File: config.mk
export PLATFORM = asap7
export DESIGN_NAME = video_timing_source
export DESIGN_NICKNAME = d
export VERILOG_FILES = /design/src/rtl/video_timing_source.sv
export SDC_FILE = /design/constraint.sdc
export NUM_CORES = 1
export LEC_CHECK = 0
export BUFFER_PORTS_ARGS = -buffer_cell BUFx2_ASAP7_75t_R
export CAP_MARGIN = 10
export CELL_PAD_IN_SITES_DETAIL_PLACEMENT = 1
export CELL_PAD_IN_SITES_GLOBAL_PLACEMENT = 1
export CORE_MARGIN = 2
export CORE_UTILIZATION = 42
export CORNER = TC
export CTS_CLUSTER_DIAMETER = 40
export CTS_CLUSTER_SIZE = 24
export DETAILED_ROUTE_END_ITERATION = 10
export GPL_TIMING_DRIVEN = 0
export PLACE_DENSITY_LB_ADDON = 0.1
export SYNTH_ARGS = -nofsm -noshare
export SYNTH_HDL_FRONTEND = slang
export SYNTH_SLANG_ARGS = --single-unit
File: constraint.sdc
# times in ps, capacitances in fF
create_clock -name clk_i -period 420 [get_ports clk_i]
set_input_delay 84 -clock clk_i [delete_from_list [all_inputs] [get_ports clk_i]]
set_output_delay 84 -clock clk_i [all_outputs]
set_load 1 [all_outputs]
File: src/rtl/video_timing_source.sv
// rtl/video_timing_source.sv - raster timing generator and ready-strobed pixel source.
// Optional colour-bar test pattern and test_mode_i port when TEST_PATTERN_EN is defined.
module video_timing_source #(
   parameter int H_ACTIVE = 1280,
   parameter int H_FP     = 110,
   parameter int H_SYNC   = 40,
   parameter int H_BP     = 220,
   parameter int V_ACTIVE = 720,
   parameter int V_FP     = 5,
   parameter int V_SYNC   = 5,
   parameter int V_BP     = 20
) (
   input  logic        clk_i,
   input  logic        reset_i,
   input  logic        enable_i,
`ifdef TEST_PATTERN_EN
   input  logic        test_mode_i,
`endif
   output logic        pixel_req_o,
   output logic [10:0] req_x_o,
   output logic [9:0]  req_y_o,
   input  logic [31:0] pixel_in_i,
   input  logic        pixel_valid_i,
   output logic        video_ready_o,
   output logic [31:0] pixel_out_o,
   output logic        hsync_o,
   output logic        vsync_o,
   output logic        frame_start_o,
   output logic        underflow_o,
   input  logic        clear_err_i
);

   localparam int H_TOTAL = H_ACTIVE + H_FP + H_SYNC + H_BP;
   localparam int V_TOTAL = V_ACTIVE + V_FP + V_SYNC + V_BP;

   localparam logic [10:0] H_ACT_C   = 11'(H_ACTIVE);
   localparam logic [10:0] H_SYNC_S  = 11'(H_ACTIVE + H_FP);
   localparam logic [10:0] H_SYNC_E  = 11'(H_ACTIVE + H_FP + H_SYNC);
   localparam logic [10:0] H_LAST    = 11'(H_TOTAL - 1);
   localparam logic [9:0]  V_ACT_C   = 10'(V_ACTIVE);
   localparam logic [9:0]  V_SYNC_S  = 10'(V_ACTIVE + V_FP);
   localparam logic [9:0]  V_SYNC_E  = 10'(V_ACTIVE + V_FP + V_SYNC);
   localparam logic [9:0]  V_LAST    = 10'(V_TOTAL - 1);

   generate
      if (H_TOTAL > 2048 || V_TOTAL > 1024) begin : g_size_check
         $error("video_timing_source: raster totals do not fit the 11/10-bit counters");
      end
   endgenerate

   typedef enum logic {ST_IDLE, ST_RUN} state_e;

   state_e      state_q, state_d;
   logic        run;
   logic [10:0] h_cnt_q, h_cnt_d;
   logic [9:0]  v_cnt_q, v_cnt_d;
   logic        h_last, v_last, frame_end;

   logic        active, hs0, vs0, first0;
   logic        s1_req_q, s1_hs_q, s1_vs_q, s1_first_q;
   logic        video_ready_q, hsync_q, vsync_q, frame_start_q, underflow_q, underflow_d;
   logic [31:0] pixel_out_q, pixel_out_d;
   logic        miss;

   assign h_last    = (h_cnt_q == H_LAST);
   assign v_last    = (v_cnt_q == V_LAST);
   assign frame_end = run && h_last && v_last;

   always_ff @(posedge clk_i or posedge reset_i) begin
      if (reset_i) begin
         state_q <= ST_IDLE;
      end else begin
         state_q <= state_d;
      end
   end

   // Leaving RUN is only allowed at the frame boundary so a frame is never truncated.
   always_comb begin
      state_d = state_q;
      case (state_q)
         ST_IDLE: if (enable_i) state_d = ST_RUN;
         ST_RUN:  if (frame_end && !enable_i) state_d = ST_IDLE;
         default: state_d = ST_IDLE;
      endcase
   end

   always_comb begin
      run = (state_q == ST_RUN);
   end

   always_comb begin
      h_cnt_d = h_cnt_q;
      v_cnt_d = v_cnt_q;
      if (!run) begin
         h_cnt_d = '0;
         v_cnt_d = '0;
      end else if (h_last) begin
         h_cnt_d = '0;
         v_cnt_d = v_last ? '0 : v_cnt_q + 10'd1;
      end else begin
         h_cnt_d = h_cnt_q + 11'd1;
      end
   end

   always_ff @(posedge clk_i or posedge reset_i) begin
      if (reset_i) begin
         h_cnt_q <= '0;
         v_cnt_q <= '0;
      end else begin
         h_cnt_q <= h_cnt_d;
         v_cnt_q <= v_cnt_d;
      end
   end

   assign active      = run && (h_cnt_q < H_ACT_C) && (v_cnt_q < V_ACT_C);
   assign pixel_req_o = active;
   assign req_x_o     = active ? h_cnt_q : 11'd0;
   assign req_y_o     = active ? v_cnt_q : 10'd0;

   assign hs0    = run && (h_cnt_q >= H_SYNC_S) && (h_cnt_q < H_SYNC_E);
   assign vs0    = run && (v_cnt_q >= V_SYNC_S) && (v_cnt_q < V_SYNC_E);
   assign first0 = active && (h_cnt_q == 11'd0) && (v_cnt_q == 10'd0);

`ifdef TEST_PATTERN_EN
   logic       mode_q;
   logic [2:0] s1_bar_q;

   function automatic logic [31:0] bar_colour(input logic [2:0] bar);
      case (bar)
         3'd0:    bar_colour = 32'h00FF_FFFF;
         3'd1:    bar_colour = 32'h00FF_FF00;
         3'd2:    bar_colour = 32'h0000_FFFF;
         3'd3:    bar_colour = 32'h0000_FF00;
         3'd4:    bar_colour = 32'h00FF_00FF;
         3'd5:    bar_colour = 32'h00FF_0000;
         3'd6:    bar_colour = 32'h0000_00FF;
         default: bar_colour = 32'h0000_0000;
      endcase
   endfunction

   // test_mode is only picked up between frames so a frame is never half pattern.
   always_ff @(posedge clk_i or posedge reset_i) begin
      if (reset_i) begin
         mode_q   <= 1'b0;
         s1_bar_q <= '0;
      end else begin
         if (!run || frame_end) mode_q <= test_mode_i;
         s1_bar_q <= req_x_o[10:8];
      end
   end
`endif

   always_comb begin
      pixel_out_d = '0;
      miss        = 1'b0;
      if (s1_req_q) begin
`ifdef TEST_PATTERN_EN
         if (mode_q) begin
            pixel_out_d = bar_colour(s1_bar_q);
         end else begin
            pixel_out_d = pixel_valid_i ? pixel_in_i : 32'h0;
            miss        = !pixel_valid_i;
         end
`else
         pixel_out_d = pixel_valid_i ? pixel_in_i : 32'h0;
         miss        = !pixel_valid_i;
`endif
      end
   end

   // A new miss outranks a simultaneous clear so no error is ever lost.
   always_comb begin
      underflow_d = underflow_q;
      if (miss) underflow_d = 1'b1;
      else if (clear_err_i) underflow_d = 1'b0;
   end

   always_ff @(posedge clk_i or posedge reset_i) begin
      if (reset_i) begin
         s1_req_q      <= 1'b0;
         s1_hs_q       <= 1'b0;
         s1_vs_q       <= 1'b0;
         s1_first_q    <= 1'b0;
         video_ready_q <= 1'b0;
         pixel_out_q   <= '0;
         hsync_q       <= 1'b0;
         vsync_q       <= 1'b0;
         frame_start_q <= 1'b0;
         underflow_q   <= 1'b0;
      end else begin
         s1_req_q      <= active;
         s1_hs_q       <= hs0;
         s1_vs_q       <= vs0;
         s1_first_q    <= first0;
         video_ready_q <= s1_req_q;
         pixel_out_q   <= pixel_out_d;
         hsync_q       <= s1_hs_q;
         vsync_q       <= s1_vs_q;
         frame_start_q <= s1_first_q;
         underflow_q   <= underflow_d;
      end
   end

   assign video_ready_o = video_ready_q;
   assign pixel_out_o   = pixel_out_q;
   assign hsync_o       = hsync_q;
   assign vsync_o       = vsync_q;
   assign frame_start_o = frame_start_q;
   assign underflow_o   = underflow_q;

endmodule

---- Yosys cells after proc, flatten, opt, wreduce, memory -nomap -nowiden ----
Index checks and enable logic that the tools add are counted.
word-level totals
  register bits ........................... 63
  input bits .............................. 37
  output and inout port bits .............. 59
  logic and storage cells ................. 56
operators by class
  $add $sub $neg .......................... 2
  magnitude comparators ................... 6
  equal/unequal tests ..................... 3
  mux-type cells .......................... 15
  bitwise logic cells ..................... 1
  reductions and logical operators ........ 16
operator list
  operator               number
  $mux 32                2
  $mux 10                4
  $mux 11                3
  $lt 11x11->1 const B   2
  $lt 10x10->1 const B   2
  $add 11x1->11 const B  1
  $eq 11x11->1 const B   1
  $ge 11x11->1 const B   1
  $logic_and 1x1->1      11
  $logic_not 11->1       1
  $add 10x1->10 const B  1
  $eq 10x10->1 const B   1
  $ge 10x10->1 const B   1
  $logic_not 10->1       1
  $mux 1                 5
  $logic_not 1->1        2
  $ne 2x1->1 const B     1
  $pmux 1 s2             1
  $reduce_bool 2->1      1
  $not 1->1              1

---- Depth between registers and ports, before layout ----
Gate-level depths: netlist of the first run.
  word-level depth ........................ 6
  mapped depth ............................ 7
  gate-level depth less buffers ........... 5

---- Least setup slack after synthesis of the first run ----
OpenSTA, ideal clock, no wires.
  path kind ............................... register to output
  start point ............................. reg v_cnt_q[8]
  end point ............................... out req_x_o[6]
  data arrival time ....................... 251.2 ps
  required time ........................... 336.0 ps
  path slack .............................. 84.8 ps
  cell stages (with the launch flop) ...... 7
  path buffers ............................ 2
  cells stage by stage .................... DFFASRHQNx1 > INVx1 > OR4x1 > OAI21x1 > BUFx3 > BUFx2 > NOR2x1
on the way
  longest elaborated chain between the ends .. 3
ends and longest elaborated chain
  element                 line  text
  from (decl)             56    logic [9:0] v_cnt_q, v_cnt_d;
  from (signal assigned)  111   v_cnt_q <= v_cnt_d;
  $lt 10x10->1            115   assign active = run && (h_cnt_q < H_ACT_C) && (v_cnt_q < V_ACT_C);
  $logic_and 1x1->1       115
  $mux 11                 117   assign req_x_o = active ? h_cnt_q : 11'd0;
  to (decl)               20    output logic [10:0] req_x_o,
No other way between the ends.

---- Final worst setup path of the first run ----
  start point ............................. reg h_cnt_q[8]
  end point ............................... out req_y_o[7]
on the way
  longest elaborated chain between the ends .. 4
ends and longest elaborated chain
  element                          line  text
  from (decl)                      55    logic [10:0] h_cnt_q, h_cnt_d;
  from (signal assigned)           110   h_cnt_q <= h_cnt_d;
  $lt 11x11->1                     115
  $logic_and 1x1->1 (2 in series)  115
  $mux 10                          118   assign req_y_o = active ? v_cnt_q : 10'd0;
  to (decl)                        21    output logic [9:0] req_y_o,
No other way between the ends.

==> results of run 1 <==
==> final timing paths <==
| kind | from | end | slack [ps] | cells past startpoint |
|---|---|---|---|---|
| setup reg to reg | h_cnt_q[3] | h_cnt_q[10] | 109 | 6 |
| setup / recovery | h_cnt_q[8] | req_y_o[7] | 24 | 8 |
| min in group asynchronous | reset_i | pixel_out_o[11] | 30 | 2 |
| hold reg to reg | s1_first_q | frame_start_o | 39 | 1 |
| hold / removal | clear_err_i | underflow_o | 23 | 2 |
| max in group asynchronous | reset_i | h_cnt_q[8] | 280 | 4 |
==> cell usage after synthesis <==
master / count
AOI21x1: 1
OR5x1: 5
BUFx3: 3
OA211x2: 5
BUFx6f: 1
XOR2x2: 3
DFFASRHQNx1: 63
OAI21x1: 15
OR3x2: 1
AO21x1: 6
NOR2x1: 25
OA21x2: 1
XNOR2x2: 3
AND5x1: 2
AND4x1: 5
BUFx4f: 1
OA31x2: 1
INVx1: 57
OR2x2: 5
AND2x2: 11
BUFx2: 18
AO32x1: 1
AND3x1: 45
OAI22x1: 1
OR3x1: 8
TIEHIx1: 1
NAND2x1: 5
AO22x1: 1
OR4x1: 4
==> where the power goes <==
| part | internal [µW] | leakage (µW) | total, µW | switching, µW |
|---|---|---|---|---|
| logic | 63.8 | 0.0311 | 120 | 56.0 |
| registers | 142 | 0.0101 | 150 | 8.09 |
| clock network | 57.0 | 0.00191 | 124 | 67.4 |
==> worst reg2reg max path, delay by kind of cell, from the launching register on <==
| kind | cells | stage delay [ps] |
|---|---|---|
| and+or+nand+nor | 4 | 194 |
| DFF | 1 | 63 |
| buffers and inverters | 2 | 38 |
==> layer usage <==
metal	track usage	up-vias
M1	-	1238
M2	0.137	1767
M3	0.115	180
M4	0.0317	52
M5	0.0259	0
M6	0	0
M7	0	-
==> cell type report <==
type | instances | area (µm²)
multi-input cells | 154 | 15.2
inverters | 57 | 2.51
clock buffers | 13 | 1.34
fillers | 754 | 42.7
clock inverters | 3 | 0.262
well taps | 74 | 2.16
flip-flops and latches | 63 | 23.9
tie cells | 63 | 2.76
repair buffers | 102 | 7.95
plain buffers | 23 | 2.11
==> what timing repair did <==
item | 4_1_cts | 5_1_grt
setup buffers | 2 | 3
hold endpoints to repair | 0 | 0
resized for setup | 7 | 3
pin swaps | 1 | 0
setup endpoints to repair | 10 | 10
gates cloned | 0 | 0
==> per-stage QoR <==
| step | total power, µW | instance area (µm²) | hold slack [ps] |
|---|---|---|---|
| floorplan | 243 | 46.1 | 46.6 |
| global placement | 272 | 55.2 | 46.6 |
| detailed placement | 275 | 55.7 | 47.4 |
| CTS | 397 | 57.7 | 21.5 |
| global route | 408 | 58.1 | 17.0 |
| finish | 394 | 58.1 | 22.6 |
==> cell families (layout without fill, tap and decap cells) <==
family | after synthesis | in the layout | share of synthesized area
simple gates | 116 | 116 | 0.242
buf+inv | 80 | 198 | 0.0998
other cells | 1 | 63 | 0.00101
flops | 63 | 63 | 0.550
xor+xnor | 6 | 6 | 0.0222
compound gates | 32 | 32 | 0.0850
==> layout by cell type (no fill, tap or decap), types with 2 or more instances in the layout <==
cell / n
BUFx2: 120
DFFASRHQNx1: 63
TIEHIx1: 63
INVx1: 56
AND3x1: 45
NOR2x1: 25
OAI21x1: 15
AND2x2: 11
BUFx3: 8
OR3x1: 8
AO21x1: 6
AND4x1: 5
NAND2x1: 5
OR2x2: 5
OR5x1: 5
OA211x2: 5
BUFx10: 4
BUFx6f: 3
OR4x1: 3
XNOR2x2: 3
XOR2x2: 3
AND5x1: 2
==> results.py, run 1 <==
metrics = {
    "floorplanning": {
        "die_x_um": 14.2,
        "die_y_um": 14.2,
        "initial_core_util": 0.430,
        "num_io_pins": 96,
        "core_um2": 101,
        "fp-row-count": 37,
        "dieArea_um2": 201,
    },
    "worst_hold_path": {
        "worst_hold_path_type": "input pin to flop",
    },
    "global_routing": {
        "first_global_vias": 3068,
        "grt_usage": 0.0628,
        "grt_max_degree": 32,
        "grt_pass1_wl_mm": 1.58,
        "overflow": 0,
    },
    "detailed_routing": {
        "finalWirelength_mm": 1.02,
        "m2_length_um": 395,
        "antenna_left": 0,
        "drt_first_pass_iters": 3,
        "drt_iter0_markers": 115,
        "top_layer_used": "M5",
        "wl_m3_um": 456,
        "num_vias": 3237,
        "m4RoutedLength_um": 114,
        "route.detailed.drc": 0,
        "wl_per_cell_um": 1.86,
        "via_per_inst": 5.86,
    },
    "sta": {
        "hold_viol_final": 0,
        "relSlewSlack": 0.754,
        "tns_ps": 0,
        "tightest_slew_ps": 78.7,
        "worst_clock_skew_ps": 5.80,
        "max_freq_mhz": 2520,
        "fin_ws_ps": 23.5,
        "fin_crit_sh": 0.944,
        "period_minus_slack_ps": 396,
        "slew_viol_final": 0,
        "setup_viol": 0,
        "rsz0062_at_grt": "no",
    },
    "clock_network": {
        "cts_root_buffer": "BUFx2",
        "clk_pin_slew_ps": 35,
        "tritoncts": "done",
        "clockBufferDepth": 2,
        "cts_made_buffers": 9,
        "clkLatencyLatePin_ps": 63,
        "cts_hold_buf": 0,
        "cts.htree.levels": 3,
        "cts.sinks": 63,
    },
    "logic_synthesis": {
        "synth_top_area_frac": 0.550,
        "yosys_warnings": 1,
        "netlist_area_um2": 43.4,
        "syn_area_per_cell_um2": 0.146,
        "synth_area_leaders": "DFFASRHQNx1, AND3x1, INVx1",
        "syn_inst": 298,
        "synthDistinctLibCells": 29,
        "synth_top_cell_by_area": "DFFASRHQNx1",
        "synth-seq-cells": 63,
        "yosysSeqAreaShare": 0.550,
    },
    "cells_and_area": {
        "fin_cells": 552,
        "syn_to_final_growth_pct": 33.9,
        "diodes": 0,
        "largest_register_ffs": 32,
        "fin_util": 0.576,
        "layout-drive-gt1-share": 0.362,
        "final_nets": 510,
    },
    "placed_design": {
        "io_buffer_count": 95,
        "dp_hpwl_um": 807,
        "pre_cts_slack_ps": 40.0,
        "place_congestion": 0.544,
        "dp.cells": 531,
    },
    "job": {
        "max-cap-violations": 0,
    },
    "worst_setup_path": {
        "cp_top_family": "buffers and inverters",
        "crit_path_max_fanout": 10,
        "crit_path_max_incr_delay_ps": 60,
        "critical_path_class": "flop to primary output",
        "cp-end-kind": "primary output",
        "crit_buf_inv": 4,
        "required_ps": 336,
        "path_cells": "BUFx3, AO21x1, OA211x2, OAI21x1, BUFx6f, BUFx12f, NOR2x1, BUFx2",
        "cp.arrival_ps": 312,
        "cpMaxStageDelayCell": "DFFASRHQNx1",
        "start_kind": "flop",
    },
    "pwr": {
        "p_leak_uw": 0.0431,
        "ir_worst_vdd_v": 0.00239,
        "p_per_area_nw_per_um2": 6780,
    },
    "outcome": {
        "outcome": "finished, final reports clean",
    },
}
(Power assumes the default switching activity.)
==> inputs of run 2 (changes only) <==
==> constraint.sdc (replaced) <==
# times in ps, capacitances in fF
create_clock -name clk_i -period 420 [get_ports clk_i]
set_input_delay 21 -clock clk_i [delete_from_list [all_inputs] [get_ports clk_i]]
set_output_delay 21 -clock clk_i [all_outputs]
set_load 1 [all_outputs]
==> results.py, run 2 (same netlist as run 1, synthesis figures left out) <==
metrics = {
    "outcome": {
        "outcome": "finished, final reports clean",
    },
    "cells_and_area": {
        "mostFrequentLayoutCell": "BUFx2",
        "diodes": 0,
        "layout-drive-gt1-share": 0.472,
        "nFillCells": 819,
        "final_nets": 611,
        "fin_util": 0.645,
        "largest_register_ffs": 32,
        "final_area_um2": 65.1,
        "syn_to_final_growth_pct": 49.9,
        "final_cell_mix": "BUFx2, DFFASRHQNx1, TIEHIx1",
    },
    "detailed_routing": {
        "drt_first_pass_iters": 3,
        "wl_per_cell_um": 2.36,
        "antenna_left": 0,
        "drt_iter0_markers": 76,
        "route.detailed.drc": 0,
        "wl_m3_um": 745,
        "m2_length_um": 563,
        "m4RoutedLength_um": 175,
        "finalWirelength_mm": 1.54,
        "num_vias": 4045,
        "via_per_inst": 6.19,
    },
    "worst_setup_path": {
        "endpoint": "req_y_o[7]",
        "critical_path_class": "flop to primary output",
        "start_kind": "flop",
        "rr_startpoint": "h_cnt_q[3]",
        "path_cells": "INVx1, OR4x1, OAI21x1, BUFx3, BUFx2, NOR2x1, BUFx2",
        "rr_worst_depth": 6,
        "r2r-end": "h_cnt_q[10]",
        "cp-end-kind": "primary output",
        "cp-startpoint": "v_cnt_q[8]",
        "crit_path_max_fanout": 10,
        "r2r_slack_ps": 104,
        "cpMaxStageDelayCell": "DFFASRHQNx1",
        "crit_path_frequent_cell": "BUFx2",
        "cp.arrival_ps": 377,
        "crit_path_max_incr_delay_ps": 81,
        "required_ps": 399,
    },
    "pwr": {
        "ir_worst_vdd_v": 0.00247,
        "p_per_area_nw_per_um2": 6500,
        "p_leak_uw": 0.0484,
    },
    "sta": {
        "hold_viol_final": 0,
        "rsz0062_at_grt": "no",
        "hold_slack_ps": 6.76,
        "slew_viol_final": 0,
        "setup_viol": 0,
        "period_minus_slack_ps": 398,
        "worst_clock_skew_ps": 6.70,
        "tightest_slew_ps": 83.2,
        "tns_ps": 0,
        "max_freq_mhz": 2510,
        "fin_crit_sh": 0.948,
        "fin_ws_ps": 21.8,
        "relSlewSlack": 0.740,
    },
    "global_routing": {
        "grt_usage": 0.0852,
        "grt_max_degree": 32,
        "first_global_vias": 3813,
        "grt_pass1_wl_mm": 2.13,
        "overflow": 0,
    },
    "floorplanning": {
        "die_y_um": 14.2,
        "num_io_pins": 96,
        "dieArea_um2": 201,
        "initial_core_util": 0.430,
        "fp-row-count": 37,
        "die_x_um": 14.2,
        "core_um2": 101,
    },
    "clock_network": {
        "cts.sinks": 63,
        "tritoncts": "done",
        "clockBufferDepth": 2,
        "cts.htree.levels": 3,
        "cts_made_buffers": 9,
        "clkLatencyLatePin_ps": 65,
        "cts-resized-gates": 0,
        "clk_pin_slew_ps": 37,
        "cts_root_buffer": "BUFx2",
    },
    "placed_design": {
        "place_congestion": 0.544,
        "pre_cts_slack_ps": 103,
        "place_area_um2": 55.7,
        "io_buffer_count": 95,
        "dp_hpwl_um": 807,
    },
    "worst_hold_path": {
        "worst_hold_path_type": "input pin to flop",
        "hp-start": "enable_i",
        "worstHoldPathCells": 4,
    },
    "job": {
        "max-cap-violations": 0,
    },
}
[run 2: how the worst min path moves through the flow]
stage / endpoint
floorplan: underflow_o
global placement: underflow_o
detailed placement: underflow_o
CTS: pixel_out_o[24]
global route: run
finish: run
[run 2: power breakdown]
group,total [µW],switching (µW),internal [µW],leakage (µW)
clock,129,71.7,57.1,0.00191
combinational,143,67.1,76.3,0.0364
sequential,151,9.32,141,0.0101
total,423,148,275,0.0484
[run 2: layer usage]
| layer | part of all wire | vias up | track usage |
|---|---|---|---|
| M5 | 0.038 | 0 | 0.0231 |
| M1 | - | 1440 | - |
| M2 | 0.36 | 2221 | 0.188 |
| M7 | 0 | - | 0 |
| M6 | 0 | 0 | 0 |
| M4 | 0.11 | 50 | 0.0327 |
| M3 | 0.48 | 334 | 0.172 |
[run 2: layout make-up]
cell class                 instances  area (µm²)  share of cell area
clock buffer                      13        1.34              0.0206
clock inverter                     3       0.262             0.00403
tap                               74        2.16              0.0332
tie                               63        2.76              0.0423
multi-input combinational        154        15.1               0.233
buffer                            23        1.84              0.0282
inverter                          57        2.51              0.0385
sequential                        63        23.9               0.367
timing repair buffer             203        15.2               0.233
[run 2: repair_timing]
action,in CTS,in global routing
hold buffers,95,11
endpoints found under the hold margin,51,11
setup buffers,0,0
[run 2: stage by stage]
step,cells,power (µW)
2_1_floorplan,360,243
3_3_place_gp,529,272
3_5_place_dp,531,275
4_1_cts,642,412
5_1_grt,653,436
6_report,653,423
[run 2: critical path, delay by kind of cell, from the launching register on]
kind / cells / cell delay (ps)
AOI/OAI and AO/OA: 1 / 21
DFF: 1 / 81
and+or+nand+nor: 2 / 78
buffers and inverters: 4 / 126
==> inputs of run 3 (changes only) <==
--- a/config.mk
+++ b/config.mk
@@ -16,7 +16,7 @@
 export CTS_CLUSTER_SIZE = 24
 export DETAILED_ROUTE_END_ITERATION = 10
 export GPL_TIMING_DRIVEN = 0
-export PLACE_DENSITY_LB_ADDON = 0.1
+export PLACE_DENSITY_LB_ADDON = 0.2
 export SYNTH_ARGS = -nofsm -noshare
 export SYNTH_HDL_FRONTEND = slang
 export SYNTH_SLANG_ARGS = --single-unit
==> results.py, run 3 (same netlist as run 1, synthesis figures left out) <==
metrics = {
    "pwr": {
        "ir_worst_vdd_v": 0.00281,
        "p_seq_frac": 0.375,
        "power.switching_uw": 131,
        "clockPowerShare": 0.285,
        "switching_share": 0.326,
        "p_leak_uw": 0.0462,
        "p_per_area_nw_per_um2": 6360,
        "pwr-share-comb": 0.339,
        "p_int_uw": 270,
    },
    "detailed_routing": {
        "num_vias": 3706,
        "via_per_inst": 5.94,
        "finalWirelength_mm": 1.33,
        "route.detailed.drc": 0,
        "wl_per_cell_um": 2.13,
        "drt_first_pass_iters": 3,
        "antenna_left": 0,
        "drt_iter0_markers": 85,
    },
    "job": {
        "max-cap-violations": 0,
    },
    "outcome": {
        "outcome": "finished, final reports clean",
    },
    "sta": {
        "rsz0062_at_grt": "no",
        "setup_viol": 0,
        "hold_slack_ps": 3.57,
        "fin_ws_ps": 30.9,
        "period_minus_slack_ps": 389,
        "hold_viol_final": 0,
        "worst_clock_skew_ps": 5.91,
        "slew_viol_final": 0,
        "tns_ps": 0,
        "relSlewSlack": 0.743,
        "max_freq_mhz": 2570,
        "fin_crit_sh": 0.926,
        "tightest_slew_ps": 82.1,
    },
    "clock_network": {
        "clockBufferDepth": 2,
        "cts.htree.levels": 3,
        "clk_pin_slew_ps": 33,
        "cts_root_buffer": "BUFx2",
        "cts_made_buffers": 9,
        "clkLatencyLatePin_ps": 62,
        "cts.sinks": 63,
        "tritoncts": "done",
    },
    "placed_design": {
        "place_area_um2": 55.8,
        "io_buffer_count": 95,
        "pre_cts_slack_ps": 107,
        "dp_hpwl_um": 832,
        "place_congestion": 0.513,
    },
    "worst_hold_path": {
        "hp-start": "pixel_in_i[8]",
        "worst_hold_path_type": "input pin to flop",
    },
    "worst_setup_path": {
        "path_cells": "INVx1, OR4x1, OAI21x1, BUFx3, BUFx2, NOR2x1, BUFx2",
        "rr_startpoint": "h_cnt_q[3]",
        "cp-startpoint": "v_cnt_q[8]",
        "crit_path_frequent_cell": "BUFx2",
        "cp-end-kind": "primary output",
        "start_kind": "flop",
        "cpMaxStageDelayCell": "DFFASRHQNx1",
        "crit_path_max_incr_delay_ps": 80,
        "cp.arrival_ps": 368,
        "crit_path_max_fanout": 10,
        "critical_path_class": "flop to primary output",
        "required_ps": 399,
    },
    "cells_and_area": {
        "final_cell_mix": "BUFx2, DFFASRHQNx1, TIEHIx1",
        "mostFrequentLayoutCell": "BUFx2",
        "final_nets": 585,
        "layout-drive-gt1-share": 0.444,
        "fin_util": 0.625,
        "syn_to_final_growth_pct": 45.2,
        "diodes": 0,
        "final_area_um2": 63.0,
        "largest_register_ffs": 32,
    },
    "floorplanning": {
        "die_x_um": 14.2,
        "die_y_um": 14.2,
        "initial_core_util": 0.430,
        "core_um2": 101,
        "dieArea_um2": 201,
        "fp-row-count": 37,
        "num_io_pins": 96,
    },
    "global_routing": {
        "overflow": 0,
        "grt_pass1_wl_mm": 1.99,
        "first_global_vias": 3626,
        "grt_usage": 0.0789,
        "grt_max_degree": 28,
    },
}
run 3: cell types whose count changed in the layout (fill, tap and decap cells not counted), sizes merged:
| cell | before | now |
|---|---|---|
| INV | 60 | 57 |
| BUF | 239 | 213 |
run 3: power by group through the flow:
stage          logic (µW)  registers [µW]  clock network, µW
3_5_place_dp          122             154                  0
2_1_floorplan        89.3             153                  0
6_report              136             150                114
5_1_grt               143             151                120
3_3_place_gp          118             154                  0
4_1_cts               134             150                113
run 3: path summary, 6_finish.rpt:
check	endpoint	slack, ps	depth (start not counted)
min in group asynchronous	h_cnt_q[2]	6	4
max in group asynchronous	pixel_out_o[28]	341	5
hold reg to reg	hsync_o	47	1
hold / removal	pixel_out_o[8]	4	4
setup reg to reg	h_cnt_q[10]	107	6
setup / recovery	req_x_o[9]	31	7
run 3: repair_timing:
item,in CTS,in global routing
gates resized for setup,0,0
hold buffers,75,5
endpoints found under the hold margin,47,5
setup buffers,0,0
run 3: per-layer routing:
metal  vias to the layer above  share of wire  wire, µm  global-route usage
M1                        1385              -         -                   -
M5                           0          0.038        50              0.0257
M6                           0              0         0                   0
M2                        2028           0.36       484               0.171
M3                         248           0.49       654               0.161
M7                           -              0         0                   0
M4                          45           0.11       142              0.0261
run 3: critical path, delay by kind of cell (launching register included):
kind / cells / cell delay, ps
simple gates: 2 / 79
buf+inv: 4 / 123
flops: 1 / 80
compound gates: 1 / 21
run 3: final cells by class:
type,instances,area (µm²)
tie cells,63,2.76
multi-input cells,154,15.1
repair buffers,177,13.3
fillers,802,37.9
inverters,57,2.51
well taps,74,2.16
plain buffers,23,1.84
clock buffers,13,1.39
flip-flops and latches,63,23.9
run 3: stage by stage:
step,cells,power (µW)
after CTS,619,398
after detailed placement,531,276
after global routing,624,415
final,624,401
after floorplan,360,243
after global placement,529,272
